$ cat config.mk
export PLATFORM = asap7
export DESIGN_NAME = if_id_stage
export DESIGN_NICKNAME = d
export VERILOG_FILES = /design/src/rtl/if_id_stage.sv
export SDC_FILE = /design/constraint.sdc
export NUM_CORES = 1
export LEC_CHECK = 0
export BUFFER_PORTS_ARGS = -buffer_cell BUFx2_ASAP7_75t_R
export CORE_ASPECT_RATIO = 0.75
export CORE_UTILIZATION = 41
export CORNER = TC
export CTS_BUF_LIST = BUFx16f_ASAP7_75t_R
export CTS_CLUSTER_DIAMETER = 15
export DETAILED_ROUTE_END_ITERATION = 16
export PLACE_DENSITY_LB_ADDON = 0.1
export SLEW_MARGIN = 10
export SYNTH_ARGS = -nofsm -noshare
export SYNTH_HDL_FRONTEND = slang
export SYNTH_SLANG_ARGS = --single-unit
$ cat constraint.sdc
# times in ps, capacitances in fF
create_clock -name CLK -period 560 [get_ports CLK]
set_clock_uncertainty 15 [all_clocks]
set_input_delay 112 -clock CLK [delete_from_list [all_inputs] [get_ports CLK]]
set_output_delay 112 -clock CLK [all_outputs]
set_load 10 [all_outputs]
$ cat src/rtl/if_id_stage.sv
// Instruction fetch + IF/ID register: PC drives async-read imem, instruction lands on IFIDOUT one edge later.
// Backpressure: CNTEN=0 freezes everything, STALL holds PC and IF/ID; redirect beats stall and flushes one bubble.
module if_id_stage #(
  parameter int unsigned     XLEN       = 32,
  parameter int unsigned     ILEN       = 32,
  parameter logic [63:0]     RESET_PC   = 64'd0,
  parameter logic [63:0]     PC_STEP    = 64'd4,
  parameter int unsigned     ALIGN_BITS = 2,
  parameter logic [ILEN-1:0] NOP_INST   = '0
) (
  input  logic            CLK,
  input  logic            RSTB,
  input  logic            CNTEN,
  input  logic            STALL,
  input  logic            PCsel,
  input  logic [XLEN-1:0] JumporBranch,
  output logic [XLEN-1:0] IMEMADDR,
  input  logic [ILEN-1:0] IMEMDATA,
  output logic [XLEN-1:0] IFIDOUTPC,
  output logic [ILEN-1:0] IFIDOUTInst,
  output logic            IFIDOUTValid,
  output logic            MISALIGN
);

  function automatic logic [XLEN-1:0] align_mask();
    logic [XLEN-1:0] m;
    m = '0;
    for (int unsigned i = 0; i < XLEN; i++) begin
      if (i < ALIGN_BITS) m[i] = 1'b1;
    end
    return m;
  endfunction

  localparam logic [XLEN-1:0] ALIGN_MASK = align_mask();
  localparam logic [XLEN-1:0] RESET_PC_T = RESET_PC[XLEN-1:0];
  localparam logic [XLEN-1:0] PC_STEP_T  = PC_STEP[XLEN-1:0];

  logic [XLEN-1:0] pc_q, pc_d;
  logic [XLEN-1:0] ifid_pc_q, ifid_pc_d;
  logic [ILEN-1:0] ifid_inst_q, ifid_inst_d;
  logic            ifid_vld_q, ifid_vld_d;
  logic            misalign_q, misalign_d;

  always_comb begin
    pc_d        = pc_q;
    ifid_pc_d   = ifid_pc_q;
    ifid_inst_d = ifid_inst_q;
    ifid_vld_d  = ifid_vld_q;
    misalign_d  = misalign_q;
    if (CNTEN) begin
      if (PCsel) begin
        // Redirect: fetch from the aligned target, squash whatever sat in IF/ID.
        pc_d        = JumporBranch & ~ALIGN_MASK;
        ifid_pc_d   = '0;
        ifid_inst_d = NOP_INST;
        ifid_vld_d  = 1'b0;
        misalign_d  = |(JumporBranch & ALIGN_MASK);
      end else if (!STALL) begin
        pc_d        = pc_q + PC_STEP_T;
        ifid_pc_d   = pc_q;
        ifid_inst_d = IMEMDATA;
        ifid_vld_d  = 1'b1;
        misalign_d  = 1'b0;
      end
    end
  end

  always_ff @(posedge CLK) begin
    if (!RSTB) begin
      pc_q        <= RESET_PC_T;
      ifid_pc_q   <= '0;
      ifid_inst_q <= NOP_INST;
      ifid_vld_q  <= 1'b0;
      misalign_q  <= 1'b0;
    end else begin
      pc_q        <= pc_d;
      ifid_pc_q   <= ifid_pc_d;
      ifid_inst_q <= ifid_inst_d;
      ifid_vld_q  <= ifid_vld_d;
      misalign_q  <= misalign_d;
    end
  end

  assign IMEMADDR     = pc_q;
  assign IFIDOUTPC    = ifid_pc_q;
  assign IFIDOUTInst  = ifid_inst_q;
  assign IFIDOUTValid = ifid_vld_q;
  assign MISALIGN     = misalign_q;

endmodule

**Word level (Yosys, flattened, before mapping)**

Index checks and enable logic that the tools add are counted.

- Input bits: 69
- Logic and storage cells: 19
- Bits in registers: 98

- Muxes and demuxes: 10
- Reduce and logical (&&, ||, !) cells: 2
- Equality and inequality tests: 1
- Add/sub/neg operators: 1

Operator list:

| cell | count |
|---|---|
| $mux 32 | 6 |
| $add 32x3->32 const B | 1 |
| $mux 1 | 4 |
| $ne 2x1->1 const B | 1 |
| $reduce_and 2->1 | 1 |
| $reduce_or 2->1 | 1 |

**Depth between registers and ports, before layout**

Gate-level depths: netlist (run 1).

- Depth after elaboration: 3
- Depth in mapped cells: 7
- Depth with buffers taken out: 5

**Worst setup path before layout (run 1)**

Ideal clock, no wire load.

- Path kind: input-to-reg
- From: input PCsel
- To: register pc_q[16] (netlist: IMEMADDR[16])
- Arrival time: 285.3 ps
- Path slack: 239.0 ps
- Setup time: 20.7 ps
- Stages on the path: 7
- Buffers on the path: 3
- Path through: BUFx2 NOR2x1 AND3x1 BUFx2 BUFx2 AND3x1 AO221x1

- Cells in the longest elaborated chain, start to end: 2
- Elaborated cells on any way between the ends: 3
- Classes of those cells: 1 x eq/ne; 1 x mux; 1 x reduce/logical

RTL lines:

| item | line | RTL |
|---|---|---|
| start, declared | 15 | `input logic PCsel,` |
| $ne 2x1->1 (no line) | n/a |  |
| $reduce_and 2->1 (no line) | n/a |  |
| end signal, assigned | 76 | `pc_q <= pc_d;` |
| end, declared | 38 | `logic [XLEN-1:0] pc_q, pc_d;` |

Parallel ways exist; a longest one is shown, timed or not.
A chain may end at the register's enable or synchronous reset.

**Worst setup path in the final report (run 1)**

- From: register pc_q[5] (netlist: IMEMADDR[5])
- To: register pc_q[31] (netlist: IMEMADDR[31])

- Cells in the longest elaborated chain, start to end: 3

RTL lines:

| item | line | RTL |
|---|---|---|
| $add 32x3->32 | 59 | `pc_d = pc_q + PC_STEP_T;` |
| $mux 32 | 58 | `end else if (!STALL) begin` |
| $mux 32 | 51 | `if (PCsel) begin` |

Every way passes these cells. The select of a mux whose other input is x is not followed.

==> flow_metrics.env, run 1 <==
export IMPL_status="finished clean"
export IMPL_final_setup_viol_count=0
export IMPL_clkTransAtPathRegs_ps=12
export IMPL_wirelength_um=1556
export IMPL_vias=5288
export IMPL_yosysSeqAreaShare=0.4485
export IMPL_drive_gt1_frac=0.3508
export IMPL_clock_path_buffers=2
export IMPL_cts_resized_gates=0
export IMPL_hold_class="flip-flop to flip-flop"
export IMPL_syn_avg_cell_area_um2=0.1266
export IMPL_finalMaxSlewViolations=0
export IMPL_nets=694
export IMPL_cp_max_fo=11
export IMPL_syn_area_um2=61.76
export IMPL_clkSinkCount=95
export IMPL_holdPathEnd="IFIDOUTPC[1]$_SDFFE_PN0P_"
export IMPL_rsz0062_at_grt="no"
export IMPL_post_route_period_util=0.6733
export IMPL_r2r_start="IMEMADDR[5]$_SDFFE_PN0P_"
export IMPL_diodes=0
export IMPL_area_growth_pct=24.88
export IMPL_viasPerCell=7.469
export IMPL_slew_limit_headroom=0.4815
export IMPL_layout_common_cells="BUFx2 (164), INVx1 (106), DFFHQNx1 (95)"
export IMPL_finalSetupTns_ps=0
export IMPL_core_um2=148.4
export IMPL_num_rows=39
export IMPL_dieHeight_um=12.63
export IMPL_grt_start_max_net_pins=75
export IMPL_ys_ff_latch=95
export IMPL_cp_data_required_time_ps=588
export IMPL_final_antenna_net_count=0
export IMPL_drv_cap=0
export IMPL_multi_input_area_um2=26.16
export IMPL_syn_inst=488
export IMPL_leakage_uw=0.07081
export IMPL_hpwl_um=1120
export IMPL_cp_start_kind="flip-flop"
export IMPL_synth_cell_types=28
export IMPL_max_vdd_ir_drop_mv=2.167
export IMPL_ff2ff_path_depth=5
export IMPL_numCtsBuffers=9
export IMPL_postCtsHoldBufs=0
export IMPL_post_drt_wl_per_cell_um=2.198
export IMPL_ios=167
export IMPL_yosys_warnings=1
export IMPL_reg2reg_to="IMEMADDR[31]$_SDFFE_PN0P_"
export IMPL_firstDrtPassIters=5
export IMPL_grt_use_total=0.09195
export IMPL_grt_pass1_wl_um=2432
export IMPL_crit_arrival_ps=405
export IMPL_hold_start="IFIDOUTPC[1]$_SDFFE_PN0P_"
export IMPL_worstSkewPairLatency_ps=51
export IMPL_io_buffers=164
export IMPL_first_iter_violations=188
export IMPL_period_minus_slack_ps=377.0
export IMPL_postCtsSetupRepairBufs=0
export IMPL_critPathKind="flip-flop to flip-flop"
export IMPL_max_freq_mhz=2652
export IMPL_initial_core_util=0.4162
export IMPL_holdPathStages=2
export IMPL_drcViolationCount=0
export IMPL_ff2ff_setup_slack_ps=183
export IMPL_design_area_um2=77.13
export IMPL_seq_area_um2=27.70
export IMPL_powerDensity_mw_per_mm2=6613
export IMPL_hold_violations=0
export IMPL_cts_max_level=3
export IMPL_fp_dieW_um=16.17
export IMPL_final_common_cell="BUFx2"
export IMPL_fillers=841
export IMPL_grt_pass1_vias=5009
export IMPL_end_kind="flip-flop"
export IMPL_cts_tree="done"
export IMPL_tightestPinTransition_ps=165.9
export IMPL_overflow=0
export IMPL_die_area_um2=204.2
export IMPL_placed_area_um2=73.28
export IMPL_root_buffer="BUFx16f"
export IMPL_place_gp_congestion=0.5201
[synth_stat cells]
cell type | number | area share
INVx1 | 104 | 0.074
DFFHQNx1 | 95 | 0.45
AO32x1 | 73 | 0.14
BUFx2 | 41 | 0.048
AO21x1 | 29 | 0.041
OR4x1 | 18 | 0.030
OR3x1 | 14 | 0.020
AND3x1 | 12 | 0.017
AO22x1 | 12 | 0.025
OAI21x1 | 12 | 0.023
OR2x2 | 11 | 0.016
AND2x2 | 10 | 0.014
OA211x2 | 9 | 0.017
OR5x1 | 8 | 0.015
NOR2x1 | 7 | 0.0099
NAND2x1 | 6 | 0.0085
AOI21x1 | 5 | 0.0094
AND4x1 | 4 | 0.0066
NOR3x1 | 3 | 0.0078
XNOR2x2 | 3 | 0.0078
AO221x1 | 2 | 0.0047
AO222x2 | 2 | 0.0057
BUFx3 | 2 | 0.0028
OA21x2 | 2 | 0.0033
AND5x1 | 1 | 0.0019
AO22x2 | 1 | 0.0024
BUFx6f | 1 | 0.0024
TIELOx1 | 1 | 0.00071
[registers in the layout, indices dropped and copies added, names as in the netlist]
signal	cells
IFIDOUTInst	32
IFIDOUTPC	31
IFIDOUTValid	1
IMEMADDR	30
MISALIGN	1
[cell type report]
| class | instances | share of cell area |
|---|---|---|
| clock inverters | 5 | 0.004159 |
| multi-input cells | 244 | 0.3391 |
| well taps | 78 | 0.02949 |
| tie cells | 2 | 0.001134 |
| clock buffers | 11 | 0.04575 |
| repair buffers | 169 | 0.1622 |
| flip-flops and latches | 95 | 0.3592 |
| inverters | 104 | 0.05898 |
[where the power goes]
group          switching, uW  internal [uW]  leakage, uW  total [uW]
clock network           81.6            137      0.00593         219
logic                   49.2           25.0       0.0439        74.2
registers               5.37            212       0.0210         217
[layer usage]
layer  wire (um)  vias up  track usage
M3           649      378       0.1523
M1             -     2015            -
M4           183      107      0.04399
M7             0        -            0
M5            92        4      0.04240
M2           630     2784       0.2198
M6             0        0            0
[worst max path at each step]
stage | from | to | slack, ps
2_1_floorplan | PCsel | IMEMADDR[16]$_SDFFE_PN0P_ | 239
3_3_place_gp | RSTB | IMEMADDR[15]$_SDFFE_PN0P_ | 162
3_5_place_dp | RSTB | IMEMADDR[15]$_SDFFE_PN0P_ | 162
4_1_cts | IMEMADDR[5]$_SDFFE_PN0P_ | IMEMADDR[31]$_SDFFE_PN0P_ | 180
5_1_grt | IMEMADDR[5]$_SDFFE_PN0P_ | IMEMADDR[31]$_SDFFE_PN0P_ | 172
6_report | IMEMADDR[5]$_SDFFE_PN0P_ | IMEMADDR[31]$_SDFFE_PN0P_ | 183
[critical path, stage by stage, from the launching register on]
cell	delay (ps)
DFFHQNx1	64
OR5x1	86
OR4x1	89
OR3x1	47
XNOR2x2	27
AO222x2	41
[logic make-up (layout without fill, tap and decap cells)]
logic type	Yosys count	in the layout	share of synthesized area
simple gates	94	94	0.1461
buf+inv	148	289	0.1272
xor+xnor	3	3	0.007790
compound gates	147	147	0.2696
other cells	1	2	0.0007082
flops	95	95	0.4485
[metrics by stage]
step / utilization / hold slack, ps / worst slack, ps / std cells / power [uW]
final: 0.5197 / 49.18 / 183.0 / 708 / 510.0
after global routing: 0.5197 / 52.64 / 171.8 / 708 / 522.3
after CTS: 0.5197 / 49.27 / 179.9 / 708 / 512.5
after detailed placement: 0.4938 / 48.65 / 161.6 / 692 / 296.6
after global placement: 0.4938 / 46.85 / 161.8 / 692 / 296.2
after floorplan: - / 58.54 / 239.0 / 489 / 278.4
No activity file was read; power rests on OpenSTA's default activity.
==> run 2, diff against run 1 <==
==> constraint.sdc (replaced) <==
# times in ps, capacitances in fF
create_clock -name CLK -period 350 [get_ports CLK]
set_clock_uncertainty 15 [all_clocks]
set_input_delay 70 -clock CLK [delete_from_list [all_inputs] [get_ports CLK]]
set_output_delay 70 -clock CLK [all_outputs]
set_load 10 [all_outputs]
==> flow_metrics.env, run 2 (same netlist as run 1, synthesis figures left out) <==
export IMPL_postCtsSetupRepairBufs=0
export IMPL_hold_violations=0
export IMPL_drv_cap=0
export IMPL_slew_limit_headroom=0.5680
export IMPL_finalSetupTns_ps=0
export IMPL_max_stage_delay_ps=65
export IMPL_slowest_stage="OR4x1"
export IMPL_drive_gt1_frac=0.3639
export IMPL_hpwl_um=1164
export IMPL_clkTransAtPathRegs_ps=12
export IMPL_postCtsHoldBufs=0
export IMPL_area_growth_pct=25.92
export IMPL_cp_start_kind="flip-flop"
export IMPL_path_cells="OR5x1 -> OR4x1 -> BUFx3 -> OR4x1 -> AO21x1 -> AND4x1"
export IMPL_max_vdd_ir_drop_mv=4.021
export IMPL_cp_max_fo=8
export IMPL_root_buffer="BUFx16f"
export IMPL_final_antenna_net_count=0
export IMPL_p_total_uw=777.9
export IMPL_period_minus_slack_ps=323.8
export IMPL_cp_buffers_inverters=1
export IMPL_final_setup_viol_count=0
export IMPL_crit_arrival_ps=350
export IMPL_post_route_period_util=0.9251
export IMPL_num_rows=39
export IMPL_final_common_cell="BUFx2"
export IMPL_drcViolationCount=0
export IMPL_status="finished clean"
export IMPL_finalMaxSlewViolations=0
export IMPL_io_buffers=164
export IMPL_first_iter_violations=164
export IMPL_tightestPinTransition_ps=138.3
export IMPL_cts_tree="done"
export IMPL_cts_resized_gates=0
export IMPL_viasPerCell=7.448
export IMPL_wl_m2_um=637
export IMPL_initial_core_util=0.4162
export IMPL_die_area_um2=204.2
export IMPL_fillers=857
export IMPL_layout_common_cells="BUFx2 (164), INVx1 (106), DFFHQNx1 (95)"
export IMPL_vias=5370
export IMPL_cpMostUsedCell="OR4x1"
export IMPL_critPathKind="flip-flop to flip-flop"
export IMPL_end_kind="flip-flop"
export IMPL_grt_pass1_wl_um=2484
export IMPL_clkSinkCount=95
export IMPL_grt_use_total=0.09470
export IMPL_post_drt_wl_per_cell_um=2.234
export IMPL_diodes=0
export IMPL_powerDensity_mw_per_mm2=10000
export IMPL_clock_path_buffers=2
export IMPL_numCtsBuffers=9
export IMPL_place_gp_congestion=0.5293
export IMPL_grt_start_max_net_pins=71
export IMPL_firstDrtPassIters=4
export IMPL_hold_class="input pin to flip-flop"
export IMPL_grt_pass1_vias=4951
export IMPL_cts_max_level=3
export IMPL_worstSkewPairLatency_ps=48
export IMPL_overflow=0
export IMPL_leakage_uw=0.07184
export IMPL_core_um2=148.4
export IMPL_max_freq_mhz=3089
export IMPL_nets=707
export IMPL_fp_dieW_um=16.17
export IMPL_critPathTopFamily="simple AND/OR/NAND/NOR gates"
export IMPL_wirelength_um=1611
export IMPL_m4_length_um=201
export IMPL_wl_m3_um=687
export IMPL_ios=167
export IMPL_largest_reg_flops=32
export IMPL_rsz0062_at_grt="no"
export IMPL_dieHeight_um=12.63
export IMPL_cp_data_required_time_ps=377
[run 2: changes by cell type in the layout (fill, tap and decap cells not counted)]
| cell | before | now |
|---|---|---|
| BUFx10 | 0 | 1 |
| BUFx16f | 11 | 9 |
| BUFx3 | 3 | 16 |
| BUFx6f | 2 | 1 |
| INVx2 | 1 | 3 |
| INVx3 | 1 | 2 |
| INVx5 | 1 | 0 |
[run 2: area by class of cell]
cell class / count / area (um2) / area share
clock buffers: 9 / 2.887 / 0.03712
inverters: 104 / 4.549 / 0.05849
tie cells: 2 / 0.08748 / 0.001125
repair buffers: 182 / 13.71 / 0.1762
flip-flops and latches: 95 / 27.70 / 0.3562
clock inverters: 7 / 0.4082 / 0.005249
multi-input cells: 244 / 26.16 / 0.3363
well taps: 78 / 2.274 / 0.02925
[run 2: final timing paths]
| check | from | end | slack (ps) | depth (start not counted) |
|---|---|---|---|---|
| worst max-delay path | IMEMADDR[12]$_SDFFE_PN0P_ | IMEMADDR[26]$_SDFFE_PN0P_ | 26 | 6 |
| worst min-delay path | IMEMDATA[28] | IFIDOUTInst[28]$_SDFFE_PN0P_ | 27 | 2 |
| worst max register to register | IMEMADDR[12]$_SDFFE_PN0P_ | IMEMADDR[26]$_SDFFE_PN0P_ | 26 | 6 |
| worst min register to register | IFIDOUTPC[1]$_SDFFE_PN0P_ | IFIDOUTPC[1]$_SDFFE_PN0P_ | 48 | 2 |
[run 2: worst register-to-register path, stage delays in order, from the launching register on]
cell and delay [ps]:
DFFHQNx1 62, OR5x1 62, OR4x1 65, BUFx3 38, OR4x1 39, AO21x1 21, AND4x1 16
[run 2: stage by stage]
step           worst slack, ps  hold slack [ps]  area (um2)  instances    util
3_3_place_gp             33.02            47.60       74.47        705  0.5018
3_5_place_dp             30.94            48.24       74.47        705  0.5018
5_1_grt                  20.31            24.71       77.77        721  0.5240
4_1_cts                  27.25            25.35       77.77        721  0.5240
6_report                 26.22            27.45       77.77        721  0.5240
2_1_floorplan            33.18            58.54       61.80        489       -
[run 2: report_power, final]
part	leakage, uW	internal, uW	switching [uW]
Combinational	0.0459	42.3	80.2
Sequential	0.0210	339	8.23
Clock	0.00496	182	127
[run 2: routing by layer]
| metal | share of wire | vias up | GRT usage |
|---|---|---|---|
| M2 | 0.40 | 2791 | 0.2219 |
| M4 | 0.12 | 109 | 0.04418 |
| M5 | 0.052 | 2 | 0.03662 |
| M1 | - | 2041 | - |
| M7 | 0 | - | 0 |
| M6 | 0 | 0 | 0 |
| M3 | 0.43 | 427 | 0.1664 |
==> run 3, diff against run 2 <==
--- a/config.mk
+++ b/config.mk
@@ -6,8 +6,10 @@
 export NUM_CORES = 1
 export LEC_CHECK = 0
 export BUFFER_PORTS_ARGS = -buffer_cell BUFx2_ASAP7_75t_R
+export CELL_PAD_IN_SITES_DETAIL_PLACEMENT = 0
+export CELL_PAD_IN_SITES_GLOBAL_PLACEMENT = 1
 export CORE_ASPECT_RATIO = 0.75
-export CORE_UTILIZATION = 41
+export CORE_UTILIZATION = 39
 export CORNER = TC
 export CTS_BUF_LIST = BUFx16f_ASAP7_75t_R
 export CTS_CLUSTER_DIAMETER = 15
==> flow_metrics.env, run 3 (same netlist as run 1, synthesis figures left out) <==
export IMPL_io_buffers=164
export IMPL_place_gp_congestion=0.5378
export IMPL_power_share_clock=0.416
export IMPL_critPathKind="flip-flop to flip-flop"
export IMPL_die_area_um2=213.2
export IMPL_overflow=0
export IMPL_end_kind="flip-flop"
export IMPL_tightestPinTransition_ps=121.9
export IMPL_fp_dieW_um=16.53
export IMPL_crit_arrival_ps=347
export IMPL_finalMaxSlewViolations=0
export IMPL_cp_buffers_inverters=0
export IMPL_netSwitchingPower_uw=221.5
export IMPL_wirelength_um=1634
export IMPL_ios=167
export IMPL_post_drt_wl_per_cell_um=2.251
export IMPL_cpMostUsedCell="OR4x1"
export IMPL_fin_ws_ps=29.60
export IMPL_initial_core_util=0.3951
export IMPL_holdWs_ps=25.27
export IMPL_cp_start_kind="flip-flop"
export IMPL_postCtsHoldBufs=0
export IMPL_cts_max_level=3
export IMPL_vias=5322
export IMPL_grt_start_max_net_pins=59
export IMPL_period_minus_slack_ps=320.4
export IMPL_slew_limit_headroom=0.6190
export IMPL_grt_pass1_wl_um=2479
export IMPL_worstSkewPairLatency_ps=49
export IMPL_root_buffer="BUFx16f"
export IMPL_max_stage_delay_ps=70
export IMPL_clkSinkCount=95
export IMPL_hold_violations=0
export IMPL_powerDensity_mw_per_mm2=10260
export IMPL_max_vdd_ir_drop_mv=3.432
export IMPL_r2r_start="IMEMADDR[3]$_SDFFE_PN0P_"
export IMPL_startpoint="IMEMADDR[3]$_SDFFE_PN0P_"
export IMPL_finalSetupTns_ps=0
export IMPL_leakage_uw=0.07295
export IMPL_switching_share=0.2753
export IMPL_postCtsSetupRepairBufs=0
export IMPL_final_antenna_net_count=0
export IMPL_clock_path_buffers=2
export IMPL_cts_tree="done"
export IMPL_path_cells="OR5x1 -> OR4x1 -> OR3x1 -> AND4x1 -> OR4x1"
export IMPL_area_growth_pct=26.96
export IMPL_hpwl_um=1180
export IMPL_numCtsBuffers=9
export IMPL_grt_pass1_vias=4829
export IMPL_final_setup_viol_count=0
export IMPL_hold_start="IMEMDATA[5]"
export IMPL_p_int_uw=583.1
export IMPL_drv_cap=0
export IMPL_viasPerCell=7.331
export IMPL_final_common_cell="BUFx2"
export IMPL_core_um2=156.3
export IMPL_p_comb_frac=0.154
export IMPL_first_iter_violations=141
export IMPL_num_rows=40
export IMPL_diodes=0
export IMPL_post_route_period_util=0.9154
export IMPL_pre_cts_ws_ps=27.33
export IMPL_status="finished clean"
export IMPL_slowest_stage="OR4x1"
export IMPL_hold_class="input pin to flip-flop"
export IMPL_cp_data_required_time_ps=377
export IMPL_dieHeight_um=12.90
export IMPL_cts_resized_gates=0
export IMPL_clkTransAtPathRegs_ps=13
export IMPL_largest_reg_flops=32
export IMPL_max_freq_mhz=3121
export IMPL_rsz0062_at_grt="no"
export IMPL_cp_max_fo=10
export IMPL_layout_common_cells="BUFx2 (164), INVx1 (105), DFFHQNx1 (95)"
export IMPL_drcViolationCount=0
export IMPL_fillers=853
export IMPL_nets=710
export IMPL_firstDrtPassIters=4
export IMPL_grt_use_total=0.09087
export IMPL_p_seq_frac=0.430
export IMPL_drive_gt1_frac=0.3684
export IMPL_critPathTopFamily="simple AND/OR/NAND/NOR gates"
-- run 3: routing by layer --
metal / track usage / wire (um) / vias to the layer above
M7: 0 / 0 / -
M5: 0.03572 / 92 / 0
M2: 0.2158 / 666 / 2771
M1: - / - / 2047
M6: 0 / 0 / 0
M4: 0.04313 / 195 / 100
M3: 0.1550 / 679 / 404
-- run 3: through the flow --
| step | instances | utilization | power, uW | instance area (um2) |
|---|---|---|---|---|
| after global routing | 726 | 0.5017 | 823.6 | 78.41 |
| after detailed placement | 710 | 0.4785 | 478.9 | 74.80 |
| final | 726 | 0.5017 | 804.6 | 78.41 |
| after global placement | 710 | 0.4785 | 478.5 | 74.80 |
| after floorplan | 489 | - | 445.5 | 61.80 |
| after CTS | 726 | 0.5017 | 809.2 | 78.41 |
-- run 3: power groups by stage --
stage          logic, uW  registers, uW  clock network, uW
2_1_floorplan       91.5            354                  0
3_5_place_dp         124            354                  0
5_1_grt              129            346                348
3_3_place_gp         124            354                  0
4_1_cts              125            346                338
6_report             124            346                335
-- run 3: final cells by class --
| class | count | area, um2 | area share |
|---|---|---|---|
| sequential | 95 | 27.70 | 0.3533 |
| multi-input combinational | 244 | 26.16 | 0.3336 |
| timing repair buffer | 185 | 13.97 | 0.1781 |
| inverter | 104 | 4.549 | 0.05801 |
| clock buffer | 10 | 3.208 | 0.04091 |
| tap | 80 | 2.333 | 0.02975 |
| clock inverter | 6 | 0.4082 | 0.005206 |
| tie | 2 | 0.08748 | 0.001116 |
-- run 3: final timing paths --
check | to | slack [ps] | cells past startpoint
worst max-delay path | IMEMADDR[24]$_SDFFE_PN0P_ | 30 | 5
worst max register to register | IMEMADDR[24]$_SDFFE_PN0P_ | 30 | 5
worst min register to register | IFIDOUTPC[1]$_SDFFE_PN0P_ | 48 | 2
worst min-delay path | IFIDOUTInst[5]$_SDFFE_PN0P_ | 25 | 2
